[config.mk]
export PLATFORM = asap7
export DESIGN_NAME = jtag_fb_cmd_ctrl
export DESIGN_NICKNAME = d
export VERILOG_FILES = /design/src/rtl/jtag_fb_cmd_ctrl.sv
export SDC_FILE = /design/constraint.sdc
export NUM_CORES = 1
export LEC_CHECK = 0
export BUFFER_PORTS_ARGS = -buffer_cell BUFx2_ASAP7_75t_R
export CAP_MARGIN = 5
export CORE_MARGIN = 1.2
export CORE_UTILIZATION = 58
export CORNER = TC
export CTS_CLUSTER_SIZE = 20
export DETAILED_ROUTE_END_ITERATION = 16
export PLACE_DENSITY = 0.91
export REMOVE_ABC_BUFFERS = 1
export SLEW_MARGIN = 0
export SYNTH_ARGS = -nofsm -noshare
export SYNTH_HDL_FRONTEND = slang
export SYNTH_SLANG_ARGS = --single-unit
[constraint.sdc]
# times in ps, capacitances in fF
create_clock -name JTCK -period 340 [get_ports JTCK]
set_input_delay 0 -clock JTCK [delete_from_list [all_inputs] [get_ports JTCK]]
set_output_delay 0 -clock JTCK [all_outputs]
set_load 2 [all_outputs]
[src/rtl/jtag_fb_cmd_ctrl.sv]
// JTAG ER1 command controller for the LED-matrix framebuffer.
// Decodes a 40-bit command on Update-DR and sequences writes, reads and fills.
//
// state     | meaning
// ----------+--------------------------------------------------
// S_IDLE    | waiting for an ER1 update event
// S_WR      | single write strobe at cur_addr
// S_RD_REQ  | read strobe at cur_addr
// S_RD_WAIT | latch fb_rdata into rd_data, set rd_valid
// S_FILL    | write data to every address, one per cycle
module jtag_fb_cmd_ctrl #(
  parameter int NUM_PIXELS = 40,
  parameter int ADDR_W     = 6,
  parameter int DATA_W     = 30
) (
  input  logic              JTCK,
  input  logic              JRSTN,
  input  logic              JTDI,
  input  logic              JSHIFT,
  input  logic              JUPDATE,
  input  logic              JCE1,
  input  logic              JRTI1,
  output logic              JTDO1,
  output logic              fb_we,
  output logic              fb_re,
  output logic [ADDR_W-1:0] fb_addr,
  output logic [DATA_W-1:0] fb_wdata,
  input  logic [DATA_W-1:0] fb_rdata,
  output logic              busy
);

  localparam int SR_W = 4 + ADDR_W + DATA_W;
  localparam logic [3:0] OP_WRITE     = 4'h1;
  localparam logic [3:0] OP_READ      = 4'h2;
  localparam logic [3:0] OP_WRITE_INC = 4'h3;
  localparam logic [3:0] OP_FILL      = 4'h4;
  localparam logic [3:0] OP_CLR       = 4'hF;
  localparam logic [ADDR_W-1:0] LAST_ADDR = ADDR_W'(NUM_PIXELS - 1);

  typedef enum logic [2:0] {S_IDLE, S_WR, S_RD_REQ, S_RD_WAIT, S_FILL} state_t;

  state_t state, state_nx;
  logic [SR_W-1:0]   sr;
  logic              sel1, upd_q, inc_q;
  logic              overrun, addr_err, rd_valid;
  logic [ADDR_W-1:0] cur_addr, cur_next;
  logic [DATA_W-1:0] wdata, rd_data;
  logic [3:0]        opcode;
  logic [ADDR_W-1:0] cmd_addr;
  logic [DATA_W-1:0] cmd_data;
  logic              upd_ev, addr_ok, capture, shift;
  logic              unused_rti;

  assign unused_rti = JRTI1;
  assign opcode     = sr[SR_W-1 -: 4];
  assign cmd_addr   = sr[DATA_W +: ADDR_W];
  assign cmd_data   = sr[DATA_W-1:0];
  assign capture    = JCE1 & ~JSHIFT;
  assign shift      = JCE1 & JSHIFT;
  // sel1 limits update events to scans that went through ER1 capture
  assign upd_ev     = JUPDATE & ~upd_q & sel1;
  assign addr_ok    = (cmd_addr <= LAST_ADDR);
  assign cur_next   = (cur_addr == LAST_ADDR) ? '0 : cur_addr + ADDR_W'(1);

  assign JTDO1    = sr[0];
  assign busy     = (state != S_IDLE);
  assign fb_addr  = cur_addr;
  assign fb_wdata = wdata;

  always_ff @(posedge JTCK) begin
    if (!JRSTN) state <= S_IDLE;
    else        state <= state_nx;
  end

  always_comb begin
    state_nx = state;
    fb_we    = 1'b0;
    fb_re    = 1'b0;
    case (state)
      S_IDLE: begin
        if (upd_ev) begin
          case (opcode)
            OP_WRITE, OP_WRITE_INC: if (addr_ok) state_nx = S_WR;
            OP_READ:                if (addr_ok) state_nx = S_RD_REQ;
            OP_FILL:                state_nx = S_FILL;
            default:                state_nx = S_IDLE;
          endcase
        end
      end
      S_WR: begin
        fb_we    = 1'b1;
        state_nx = S_IDLE;
      end
      S_RD_REQ: begin
        fb_re    = 1'b1;
        state_nx = S_RD_WAIT;
      end
      S_RD_WAIT: state_nx = S_IDLE;
      S_FILL: begin
        fb_we = 1'b1;
        if (cur_addr == LAST_ADDR) state_nx = S_IDLE;
      end
      default: state_nx = S_IDLE;
    endcase
  end

  always_ff @(posedge JTCK) begin
    if (!JRSTN) begin
      sr       <= '0;
      sel1     <= 1'b0;
      upd_q    <= 1'b0;
      inc_q    <= 1'b0;
      overrun  <= 1'b0;
      addr_err <= 1'b0;
      rd_valid <= 1'b0;
      cur_addr <= '0;
      wdata    <= '0;
      rd_data  <= '0;
    end else begin
      upd_q <= JUPDATE;
      if (capture)    sr <= {busy, overrun, addr_err, rd_valid, cur_addr, rd_data};
      else if (shift) sr <= {JTDI, sr[SR_W-1:1]};

      if (upd_ev)       sel1 <= 1'b0;
      else if (capture) sel1 <= 1'b1;

      if (upd_ev && busy) begin
        overrun <= 1'b1;
      end else if (upd_ev) begin
        case (opcode)
          OP_WRITE, OP_WRITE_INC: begin
            if (addr_ok) begin
              cur_addr <= cmd_addr;
              wdata    <= cmd_data;
              inc_q    <= (opcode == OP_WRITE_INC);
            end else begin
              addr_err <= 1'b1;
            end
          end
          OP_READ: begin
            rd_valid <= 1'b0;
            if (addr_ok) cur_addr <= cmd_addr;
            else         addr_err <= 1'b1;
          end
          OP_FILL: begin
            cur_addr <= '0;
            wdata    <= cmd_data;
          end
          OP_CLR: begin
            overrun  <= 1'b0;
            addr_err <= 1'b0;
            rd_valid <= 1'b0;
          end
          default: ;
        endcase
      end

      case (state)
        S_WR:      if (inc_q) cur_addr <= cur_next;
        S_RD_WAIT: begin
          rd_data  <= fb_rdata;
          rd_valid <= 1'b1;
        end
        S_FILL:    cur_addr <= cur_next;
        default: ;
      endcase
    end
  end

endmodule

==> impl_summary.txt, run 1 <==
----------------------------------------------------
[Placement]
  Cell Count Post-Placement ... 740
  Worst slack at placement ... 48.9 ps
  IO Port Bufs ... 75
  GP Congestion ... 0.529
  Final HPWL DP ... 912 um
  Placed cell areas ... 83.0 um^2

[Timing]
  Post-route setup slack ... 36.3 ps
  Final setup fails ... 0
  Final clock skew ... 5.28 ps
  Highest clock rate ... 3290 MHz
  Crit share post-route ... 89.3%
  Hold Fails Final Rpt ... 0
  Worst hold margin ... 2.78 ps
  Final max-slew violation count ... 0
  Worst slew pin tran ... 191 ps
  Unrepaired setup endpoints after global routing ... no
  Remaining max-slew budget at the tightest pin ... 40.4%
  Shortest period the worst path allows ... 304 ps

[Worst setup path]
  Cell count of the worst reg-to-reg path ... 6
  Gate family responsible for the most delay along the worst path ... buffers and inverters
  Maximum single-stage delay on the critical path ... 56 ps
  Worst path buffer plus inverter count ... 3
  Slowest cell on crit path ... DFFHQNx1_ASAP7_75t_R
  WP data arrival ... 373 ps
  Critical Path Stages ... 6
  Top fanout value on the critical path ... 61
  Setup Crit Path Kind ... flip-flop to flip-flop
  Category of the worst setup path capture point ... flip-flop
  Cell breakdown of the critical path ... BUFx3 -> OR3x1 -> BUFx6f -> NAND2x1 -> OA211x2 -> BUFx2
  CP Launch Type ... flip-flop
  Worst endpoint required time ... 409 ps

[Floorplan]
  Width of the die ... 14.0 um
  IO Count ... 77
  Die area ... 197 um^2
  Placeable core region ... 131 um^2
  FP Rows ... 42
  Effective utilization at floorplan ... 59.8%
  Vertical die dimension ... 14.0 um

[Cells and area]
  Commonest non-fill, non-tap cell in the layout ... BUFx2_ASAP7_75t_R
  Storage cell area ... 33.5 um^2
  Final-layout fill cell count ... 557
  Total number of nets in the final design ... 834
  Area of the multi-input gates ... 36.4 um^2
  Commonest cells after routing, fill and taps aside ... BUFx2_ASAP7_75t_R, DFFHQNx1_ASAP7_75t_R, OA211x2_ASAP7_75t_R, NAND2x1_ASAP7_75t_R, INVx1_ASAP7_75t_R
  Antenna Cells ... 0
  Final non-filler cell total ... 892
  Area added between synthesis and finish ... 24.1%
  Summed area of non-filler cells in the final layout ... 97.2 um^2
  Share of post-route cells with drive strength above 1 ... 46.2%

[Synthesis]
  Gate Count Post-Synth ... 616
  Post-synthesis area per instance ... 0.127 um^2
  Yosys synthesis warning count ... 1
  Yosys cell types ... 27
  Cell Area, Synth ... 78.4 um^2
  Synthesis-stage register bit count ... 115
  Proportion of synthesized chip area in sequential cells ... 42.8%

[Clock tree]
  CTS tree ... done
  Clock root buffer master ... BUFx4_ASAP7_75t_R
  Clock H-tree levels ... 4
  Maximum clock insertion buffer count ... 2
  Clock insertion delay at the later pin of the skew report ... 83 ps
  CTS-repair resized insts ... 0
  CTS buffer count ... 17
  Number of sinks driven by the clock tree ... 115
  Clock edge transition at the registers on the reported setup and hold paths ... 14 ps

[Drt]
  Number of design rule violations left after detail routing ... 0
  Via density per instance ... 6.72
  Post-detailed-routing wire length ... 1.57 mm
  Routed vias ... 5992
  Remaining antenna violation count ... 0
  Per-cell routed wire length ... 1.76 um
  Iter 0 DRT Violations ... 183
  First-pass detailed-route iteration total ... 4

[Power and ir drop]
  Worst voltage drop across the vdd grid ... 4110 uV
  Total power draw ... 0.997 mW
  Total leakage power ... 95.7 nW
  Power density normalized to cell area ... 10300 mW/mm^2

[GRT]
  Global-route usage over all layers ... 9.96%
  Pin count of the biggest net entering global routing ... 62
  Vias in the first global route ... 5723
  Remaining Overflow, GRT ... 0
  First-pass GRT wire length ... 2.58 mm

[Hold path]
  Worst hold path cell count ... 5
  Type of the worst min-delay path ... primary input to flip-flop

[Status]
  Outcome ... completed

[Run]
  Reported max-cap violation count ... 0

----------------------------------------------------
[cell usage after synthesis]
cell | instances | area (um^2)
NAND3x1_ASAP7_75t_R | 1 | 0.160
AND3x1_ASAP7_75t_R | 7 | 0.612
AO21x1_ASAP7_75t_R | 47 | 4.11
NAND2x1_ASAP7_75t_R | 106 | 9.27
BUFx2_ASAP7_75t_R | 38 | 2.77
AO221x1_ASAP7_75t_R | 3 | 0.437
OA211x2_ASAP7_75t_R | 109 | 12.7
AOI21x1_ASAP7_75t_R | 3 | 0.350
AOI211x1_ASAP7_75t_R | 1 | 0.175
OR3x1_ASAP7_75t_R | 9 | 0.787
AO32x1_ASAP7_75t_R | 1 | 0.117
OA21x2_ASAP7_75t_R | 10 | 1.02
BUFx12f_ASAP7_75t_R | 4 | 1.05
INVx1_ASAP7_75t_R | 87 | 3.81
INVx5_ASAP7_75t_R | 1 | 0.102
BUFx6f_ASAP7_75t_R | 5 | 0.729
XOR2x2_ASAP7_75t_R | 1 | 0.160
AO21x2_ASAP7_75t_R | 1 | 0.102
AND3x4_ASAP7_75t_R | 1 | 0.204
OAI21x1_ASAP7_75t_R | 3 | 0.350
DFFHQNx1_ASAP7_75t_R | 115 | 33.5
AND4x1_ASAP7_75t_R | 3 | 0.306
OR5x1_ASAP7_75t_R | 1 | 0.117
AND2x2_ASAP7_75t_R | 8 | 0.700
OR4x1_ASAP7_75t_R | 4 | 0.408
NOR2x1_ASAP7_75t_R | 45 | 3.94
XNOR2x2_ASAP7_75t_R | 2 | 0.321
[routing by layer]
| metal | up-vias | routed length, um | track usage [%] |
|---|---|---|---|
| M1 | 2415 | - | - |
| M2 | 3178 | 584 | 21.9 |
| M3 | 344 | 796 | 20.1 |
| M4 | 55 | 136 | 2.90 |
| M5 | 0 | 52 | 3.60 |
| M6 | 0 | 0 | 0 |
| M7 | - | 0 | 0 |
[power by group]
part | switching [mW] | leakage (nW) | internal [mW]
Sequential | 0.0112 | 25.4 | 0.418
Combinational | 0.0490 | 62.7 | 0.0529
Clock | 0.158 | 7.62 | 0.308
Total | 0.218 | 95.7 | 0.779
[worst reg2reg max path, stage by stage, from the launching register on]
cell,delay (ps)
DFFHQNx1_ASAP7_75t_R,56
BUFx3_ASAP7_75t_R,32
OR3x1_ASAP7_75t_R,34
BUFx6f_ASAP7_75t_R,29
NAND2x1_ASAP7_75t_R,89
OA211x2_ASAP7_75t_R,32
BUFx2_ASAP7_75t_R,19
[state kept, by name, summed over array words and instances, names as in the netlist, 3 cells and up]
name	cells
rd_data	30
state	3
fb_wdata	30
fb_addr	6
sr	40
[kinds of logic after synthesis]
logic type / after synthesis / share of synthesized area [%]
xor gates and xnor gates: 3 / 0.614
AOI/OAI and AO/OA: 178 / 24.7
buffers and inverters: 135 / 10.8
and+or+nand+nor: 185 / 21.1
DFF: 115 / 42.8
[metrics by stage]
stage / util, % / TNS, ps
3_5_place_dp: 63.4 / 0
4_1_cts: 74.0 / 0
6_report: 74.2 / 0
5_1_grt: 74.2 / 0
2_1_floorplan: - / -2141
3_3_place_gp: 63.4 / 0
[timing repair]
action / in CTS / in global routing
setup buffers: 0 / 0
hold buffers: 119 / 3
hold endpoints to repair: 38 / 3
[cell type report]
cell class / instances / share of cell area [%]
repair buffers: 209 / 16.1
multi-input cells: 366 / 37.4
flip-flops and latches: 115 / 34.5
clock buffers: 30 / 5.43
inverters: 88 / 4.03
well taps: 84 / 2.52
[path summary, 6_finish.rpt]
check	from	slack, ps	to
setup / recovery	state[1]$_SDFFE_PN0P_	36	rd_data[29]$_SDFFE_PN0P_
hold / removal	fb_rdata[12]	3	rd_data[12]$_SDFFE_PN0P_
setup reg to reg	state[1]$_SDFFE_PN0P_	36	rd_data[29]$_SDFFE_PN0P_
hold reg to reg	rd_valid$_SDFFE_PN0P_	69	rd_valid$_SDFFE_PN0P_
(Power assumes the default switching activity.)
==> inputs of run 2 (changes only) <==
==> constraint.sdc (replaced) <==
# times in ps, capacitances in fF
create_clock -name JTCK -period 340 [get_ports JTCK]
set_input_delay 85 -clock JTCK [delete_from_list [all_inputs] [get_ports JTCK]]
set_output_delay 85 -clock JTCK [all_outputs]
set_load 2 [all_outputs]
==> run 2 against run 1 <==
Net effect: combinational power shrank 17%; wire length shrank 13%; clock skew shrank 0.70 ps; global-route usage shrank 1.2 points; sequential power is essentially flat; fmax shrank 8.0%; flip-flop and latch count is the same; utilization shrank 6.0 points; critical endpoint is now fb_we.
==> impl_summary.txt, run 2 (synthesis results as in run 1) <==
----------------------------------------------------
[Status]
  Outcome ... completed

[Clock tree]
  Clock edge transition at the registers on the reported setup and hold paths ... 13 ps
  Maximum clock insertion buffer count ... 2
  Clock insertion delay at the later pin of the skew report ... 82 ps
  CTS buffer count ... 17
  Clock H-tree levels ... 4
  CTS tree ... done
  Clock root buffer master ... BUFx4_ASAP7_75t_R
  Buffers inserted during post-CTS setup optimization ... 0
  Number of sinks driven by the clock tree ... 115
  Hold buffers post-CTS ... 0
  CTS-repair resized insts ... 0

[Timing]
  Highest clock rate ... 3030 MHz
  Final setup TNS ... 0 ps
  Unrepaired setup endpoints after global routing ... no
  Shortest period the worst path allows ... 330 ps
  Worst slew pin tran ... 115 ps
  Final clock skew ... 4.57 ps
  Hold Fails Final Rpt ... 0
  Final setup fails ... 0
  Final max-slew violation count ... 0
  Remaining max-slew budget at the tightest pin ... 64.2%
  Crit share post-route ... 97.1%
  Worst hold margin ... 28.8 ps

[Worst setup path]
  Launching point of the worst reg2reg path ... state[2]$_SDFFE_PN0P_
  Slowest cell on crit path ... DFFHQNx1_ASAP7_75t_R
  Reg2reg setup slack ... 32 ps
  Category of the worst setup path capture point ... output port
  R2R Path End ... fb_wdata[2]$_SDFFE_PN0P_
  Critical Path Sink ... fb_we
  CP Launch Type ... flip-flop
  Gate family responsible for the most delay along the worst path ... flip-flops
  Beginning of the critical path ... state[2]$_SDFFE_PN0P_
  Cell breakdown of the critical path ... INVx1 -> AND2x2 -> OA21x2 -> BUFx2
  Maximum single-stage delay on the critical path ... 67 ps
  Critical Path Stages ... 4
  Cell count of the worst reg-to-reg path ... 7
  WP data arrival ... 245 ps
  Top fanout value on the critical path ... 5
  Setup Crit Path Kind ... flip-flop to output port
  Worst path buffer plus inverter count ... 2
  Worst endpoint required time ... 255 ps

[Cells and area]
  Share of post-route cells with drive strength above 1 ... 37.1%
  Final non-filler cell total ... 776
  Total number of nets in the final design ... 716
  Commonest non-fill, non-tap cell in the layout ... DFFHQNx1_ASAP7_75t_R
  Area added between synthesis and finish ... 14.1%
  Flip-flop count of the largest register, all copies and words added ... 40
  Register with the most flip-flops ... sr
  Final-layout fill cell count ... 625
  Summed area of non-filler cells in the final layout ... 89.4 um^2
  Commonest cells after routing, fill and taps aside ... DFFHQNx1_ASAP7_75t_R, OA211x2_ASAP7_75t_R, NAND2x1_ASAP7_75t_R, INVx1_ASAP7_75t_R, BUFx2_ASAP7_75t_R
  Antenna Cells ... 0

[Drt]
  M4 wirelength from detailed routing ... 152 um
  Via density per instance ... 6.90
  Iter 0 DRT Violations ... 185
  Routed vias ... 5355
  Post-detailed-routing wire length ... 1.36 mm
  Remaining antenna violation count ... 0
  Per-cell routed wire length ... 1.76 um
  Number of design rule violations left after detail routing ... 0
  Detailed-routing wirelength on M2 ... 540 um
  Amount of wire on M3 after detailed routing ... 623 um
  First-pass detailed-route iteration total ... 4

[Placement]
  GP Congestion ... 0.533
  Placed cell areas ... 83.7 um^2
  IO Port Bufs ... 75
  Final HPWL DP ... 927 um
  Cell Count Post-Placement ... 744

[Floorplan]
  Effective utilization at floorplan ... 59.8%
  FP Rows ... 42
  Placeable core region ... 131 um^2
  Vertical die dimension ... 14.0 um
  Width of the die ... 14.0 um
  Die area ... 197 um^2
  IO Count ... 77

[GRT]
  Remaining Overflow, GRT ... 0
  First-pass GRT wire length ... 2.27 mm
  Global-route usage over all layers ... 8.77%
  Vias in the first global route ... 5118
  Pin count of the biggest net entering global routing ... 62

[Power and ir drop]
  Power density normalized to cell area ... 11300 mW/mm^2
  Total leakage power ... 87.4 nW
  Worst voltage drop across the vdd grid ... 5310 uV

[Hold path]
  Type of the worst min-delay path ... primary input to flip-flop

[Run]
  Reported max-cap violation count ... 0

----------------------------------------------------
==> run 2: stage by stage <==
stage / setup slack [ps] / power [mW] / utilization (%)
after floorplan: -67.3 / 0.495 / -
after global placement: 33.5 / 0.522 / 63.9
after detailed placement: 31.7 / 0.524 / 63.9
after CTS: 9.36 / 1.01 / 68.2
after global routing: 0.461 / 1.03 / 68.2
final: 10.0 / 1.01 / 68.2
==> run 2: how the worst min path moves through the flow <==
stage                                startpoint                    end  slack [ps]  cells after the start
after floorplan           rd_valid$_SDFFE_PN0P_  rd_valid$_SDFFE_PN0P_          66                      2
after global placement    rd_valid$_SDFFE_PN0P_  rd_valid$_SDFFE_PN0P_          69                      2
after detailed placement  rd_valid$_SDFFE_PN0P_  rd_valid$_SDFFE_PN0P_          69                      2
after CTS                               JUPDATE       upd_q$_SDFF_PN0_          27                      2
after global routing                    JUPDATE       upd_q$_SDFF_PN0_          24                      2
final                                   JUPDATE       upd_q$_SDFF_PN0_          29                      2
==> run 2: worst reg2reg max path: cells and delay by family (launching register included) <==
family                 cells  stage delay, ps
and+or+nand+nor            3              97
AOI/OAI and AO/OA          2              79
DFF                        1              67
buffers and inverters      2              51
==> run 2: metal layers <==
| metal | part of all wire [%] | up-vias | track usage (%) |
|---|---|---|---|
| M2 | 40 | 2810 | 20.0 |
| M4 | 11 | 52 | 3.97 |
| M3 | 46 | 312 | 16.2 |
| M7 | 0 | - | 0 |
| M5 | 3.3 | 0 | 2.94 |
| M6 | 0 | 0 | 0 |
| M1 | - | 2181 | - |
==> run 2: where the power goes <==
group	total, mW	switching [mW]	internal (mW)
registers	0.429	0.0111	0.418
logic	0.0844	0.0438	0.0406
clock network	0.494	0.165	0.329
==> run 2: area by class of cell <==
class	instances	area [um^2]	area share (%)
clock buffer	29	5.48	6.13
clock inverter	3	0.248	0.277
inverter	88	3.92	4.39
multi-input combinational	366	36.4	40.7
sequential	115	33.5	37.5
tap	84	2.45	2.74
timing repair buffer	91	7.41	8.28
==> inputs of run 3 (changes only) <==
--- a/config.mk
+++ b/config.mk
@@ -7,8 +7,10 @@
 export LEC_CHECK = 0
 export BUFFER_PORTS_ARGS = -buffer_cell BUFx2_ASAP7_75t_R
 export CAP_MARGIN = 5
+export CELL_PAD_IN_SITES_DETAIL_PLACEMENT = 1
+export CELL_PAD_IN_SITES_GLOBAL_PLACEMENT = 1
 export CORE_MARGIN = 1.2
-export CORE_UTILIZATION = 58
+export CORE_UTILIZATION = 46
 export CORNER = TC
 export CTS_CLUSTER_SIZE = 20
 export DETAILED_ROUTE_END_ITERATION = 16
==> run 3 against run 2 <==
Net effect: global-route usage down 1.0 points; fmax increased by 1.4%; sequential share of layout area grew 0.33 points; die area increased by 21%; critical path type unchanged; critical endpoint unchanged.
==> impl_summary.txt, run 3 (synthesis results as in run 1) <==
----------------------------------------------------
[Status]
  Outcome ... completed

[Timing]
  Worst slew pin tran ... 128 ps
  Remaining max-slew budget at the tightest pin ... 60.1%
  Crit share post-route ... 95.7%
  Final setup fails ... 0
  Unrepaired setup endpoints after global routing ... no
  Final clock skew ... 5.19 ps
  Highest clock rate ... 3070 MHz
  Shortest period the worst path allows ... 325 ps
  Post-route setup slack ... 14.5 ps
  Final max-slew violation count ... 0
  Hold Fails Final Rpt ... 0

[Drt]
  Per-cell routed wire length ... 1.90 um
  M4 wirelength from detailed routing ... 103 um
  Number of design rule violations left after detail routing ... 0
  Via density per instance ... 6.83
  Iter 0 DRT Violations ... 174
  First-pass detailed-route iteration total ... 3
  Post-detailed-routing wire length ... 1.49 mm
  Remaining antenna violation count ... 0
  Detailed-routing wirelength on M2 ... 622 um
  Amount of wire on M3 after detailed routing ... 720 um
  Routed vias ... 5355

[Cells and area]
  Final-layout fill cell count ... 1118
  Commonest non-fill, non-tap cell in the layout ... DFFHQNx1_ASAP7_75t_R
  Total number of nets in the final design ... 715
  Share of post-route cells with drive strength above 1 ... 37.0%
  Flip-flop count of the largest register, all copies and words added ... 40
  Final Core Density ... 53.9%
  Antenna Cells ... 0
  Area added between synthesis and finish ... 13.1%
  Register with the most flip-flops ... sr
  Commonest cells after routing, fill and taps aside ... DFFHQNx1_ASAP7_75t_R, OA211x2_ASAP7_75t_R, NAND2x1_ASAP7_75t_R, INVx1_ASAP7_75t_R, BUFx2_ASAP7_75t_R

[Floorplan]
  Effective utilization at floorplan ... 47.6%
  IO Count ... 77
  Placeable core region ... 164 um^2
  Vertical die dimension ... 15.5 um
  FP Rows ... 47
  Die area ... 239 um^2
  Width of the die ... 15.5 um

[GRT]
  Global-route usage over all layers ... 7.77%
  Pin count of the biggest net entering global routing ... 72
  Remaining Overflow, GRT ... 0
  Vias in the first global route ... 5228
  First-pass GRT wire length ... 2.48 mm

[Clock tree]
  Clock edge transition at the registers on the reported setup and hold paths ... 14 ps
  Number of sinks driven by the clock tree ... 115
  CTS tree ... done
  Hold buffers post-CTS ... 0
  CTS buffer count ... 17
  Maximum clock insertion buffer count ... 2
  Clock root buffer master ... BUFx4_ASAP7_75t_R
  CTS-repair resized insts ... 0
  Buffers inserted during post-CTS setup optimization ... 0
  Clock insertion delay at the later pin of the skew report ... 83 ps
  Clock H-tree levels ... 4

[Placement]
  IO Port Bufs ... 75
  GP Congestion ... 0.522
  Final HPWL DP ... 1.01 mm
  Worst slack at placement ... 41.3 ps

[Run]
  Reported max-cap violation count ... 0

[Power and ir drop]
  Power density normalized to cell area ... 10500 mW/mm^2
  Worst voltage drop across the vdd grid ... 2670 uV
  Total leakage power ... 85.6 nW
  Total power draw ... 0.932 mW

[Worst setup path]
  Category of the worst setup path capture point ... output port
  Cell count of the worst reg-to-reg path ... 8
  Top fanout value on the critical path ... 4
  WP data arrival ... 240 ps
  Worst endpoint required time ... 255 ps
  Reg2reg setup slack ... 25 ps
  Setup Crit Path Kind ... flip-flop to output port
  Beginning of the critical path ... state[2]$_SDFFE_PN0P_
  CP Launch Type ... flip-flop
  Launching point of the worst reg2reg path ... state[2]$_SDFFE_PN0P_
  R2R Path End ... fb_wdata[28]$_SDFFE_PN0P_

[Hold path]
  Worst hold path cell count ... 2
  Type of the worst min-delay path ... primary input to flip-flop
  Startpoint of the lowest-slack hold path ... JUPDATE
  Worst Hold Endpoint ... upd_q$_SDFF_PN0_

----------------------------------------------------
[run 3: cell types whose count changed in the layout (fill, tap and decap cells not counted), sizes merged]
| cell | before | now |
|---|---|---|
| BUF | 120 | 118 |
[run 3: per-stage QoR]
stage	instance area [um^2]	std cells	TNS, ps	hold WS, ps
detailed placement	83.8	751	0	72.4
global placement	83.8	751	0	69.0
floorplan	73.8	569	-4658	66.2
global route	88.6	784	0	23.1
CTS	88.5	782	0	25.7
finish	88.6	784	0	27.8
[run 3: cell type report]
type,instances,area (um^2),area share (%)
clock inverters,3,0.219,0.247
repair buffers,90,7.38,8.32
flip-flops and latches,115,33.5,37.8
clock buffers,28,4.48,5.05
multi-input cells,366,36.4,41.0
inverters,88,3.92,4.43
well taps,94,2.74,3.09
[run 3: report_power, final]
group,switching [mW],internal [mW],leakage (nW)
combinational,0.0446,0.0409,53.6
sequential,0.0111,0.418,25.4
clock,0.159,0.259,6.52
[run 3: per-layer routing]
metal | up-vias | track usage, % | part of all wire, %
M1 | 2178 | - | -
M2 | 2908 | 17.7 | 42
M3 | 223 | 14.9 | 48
M4 | 46 | 2.92 | 6.9
M5 | 0 | 2.30 | 2.6
M6 | 0 | 0 | 0
M7 | - | 0 | 0
[run 3: worst max-delay path by stage]
| stage | endpoint | slack (ps) | cells after the start |
|---|---|---|---|
| finish | fb_we | 15 | 4 |
| CTS | fb_we | 7 | 4 |
| floorplan | sr[0]$_SDFFE_PN0P_ | -67 | 2 |
| global placement | fb_wdata[29]$_SDFFE_PN0P_ | 43 | 7 |
| detailed placement | fb_wdata[7]$_SDFFE_PN0P_ | 41 | 7 |
| global route | fb_we | 4 | 4 |
[run 3: critical path: stages, from the launching register on]
cell and delay [ps]:
DFFHQNx1_ASAP7_75t_R 63, INVx1_ASAP7_75t_R 17, AND2x2_ASAP7_75t_R 30, OA21x2_ASAP7_75t_R 26, BUFx2_ASAP7_75t_R 21
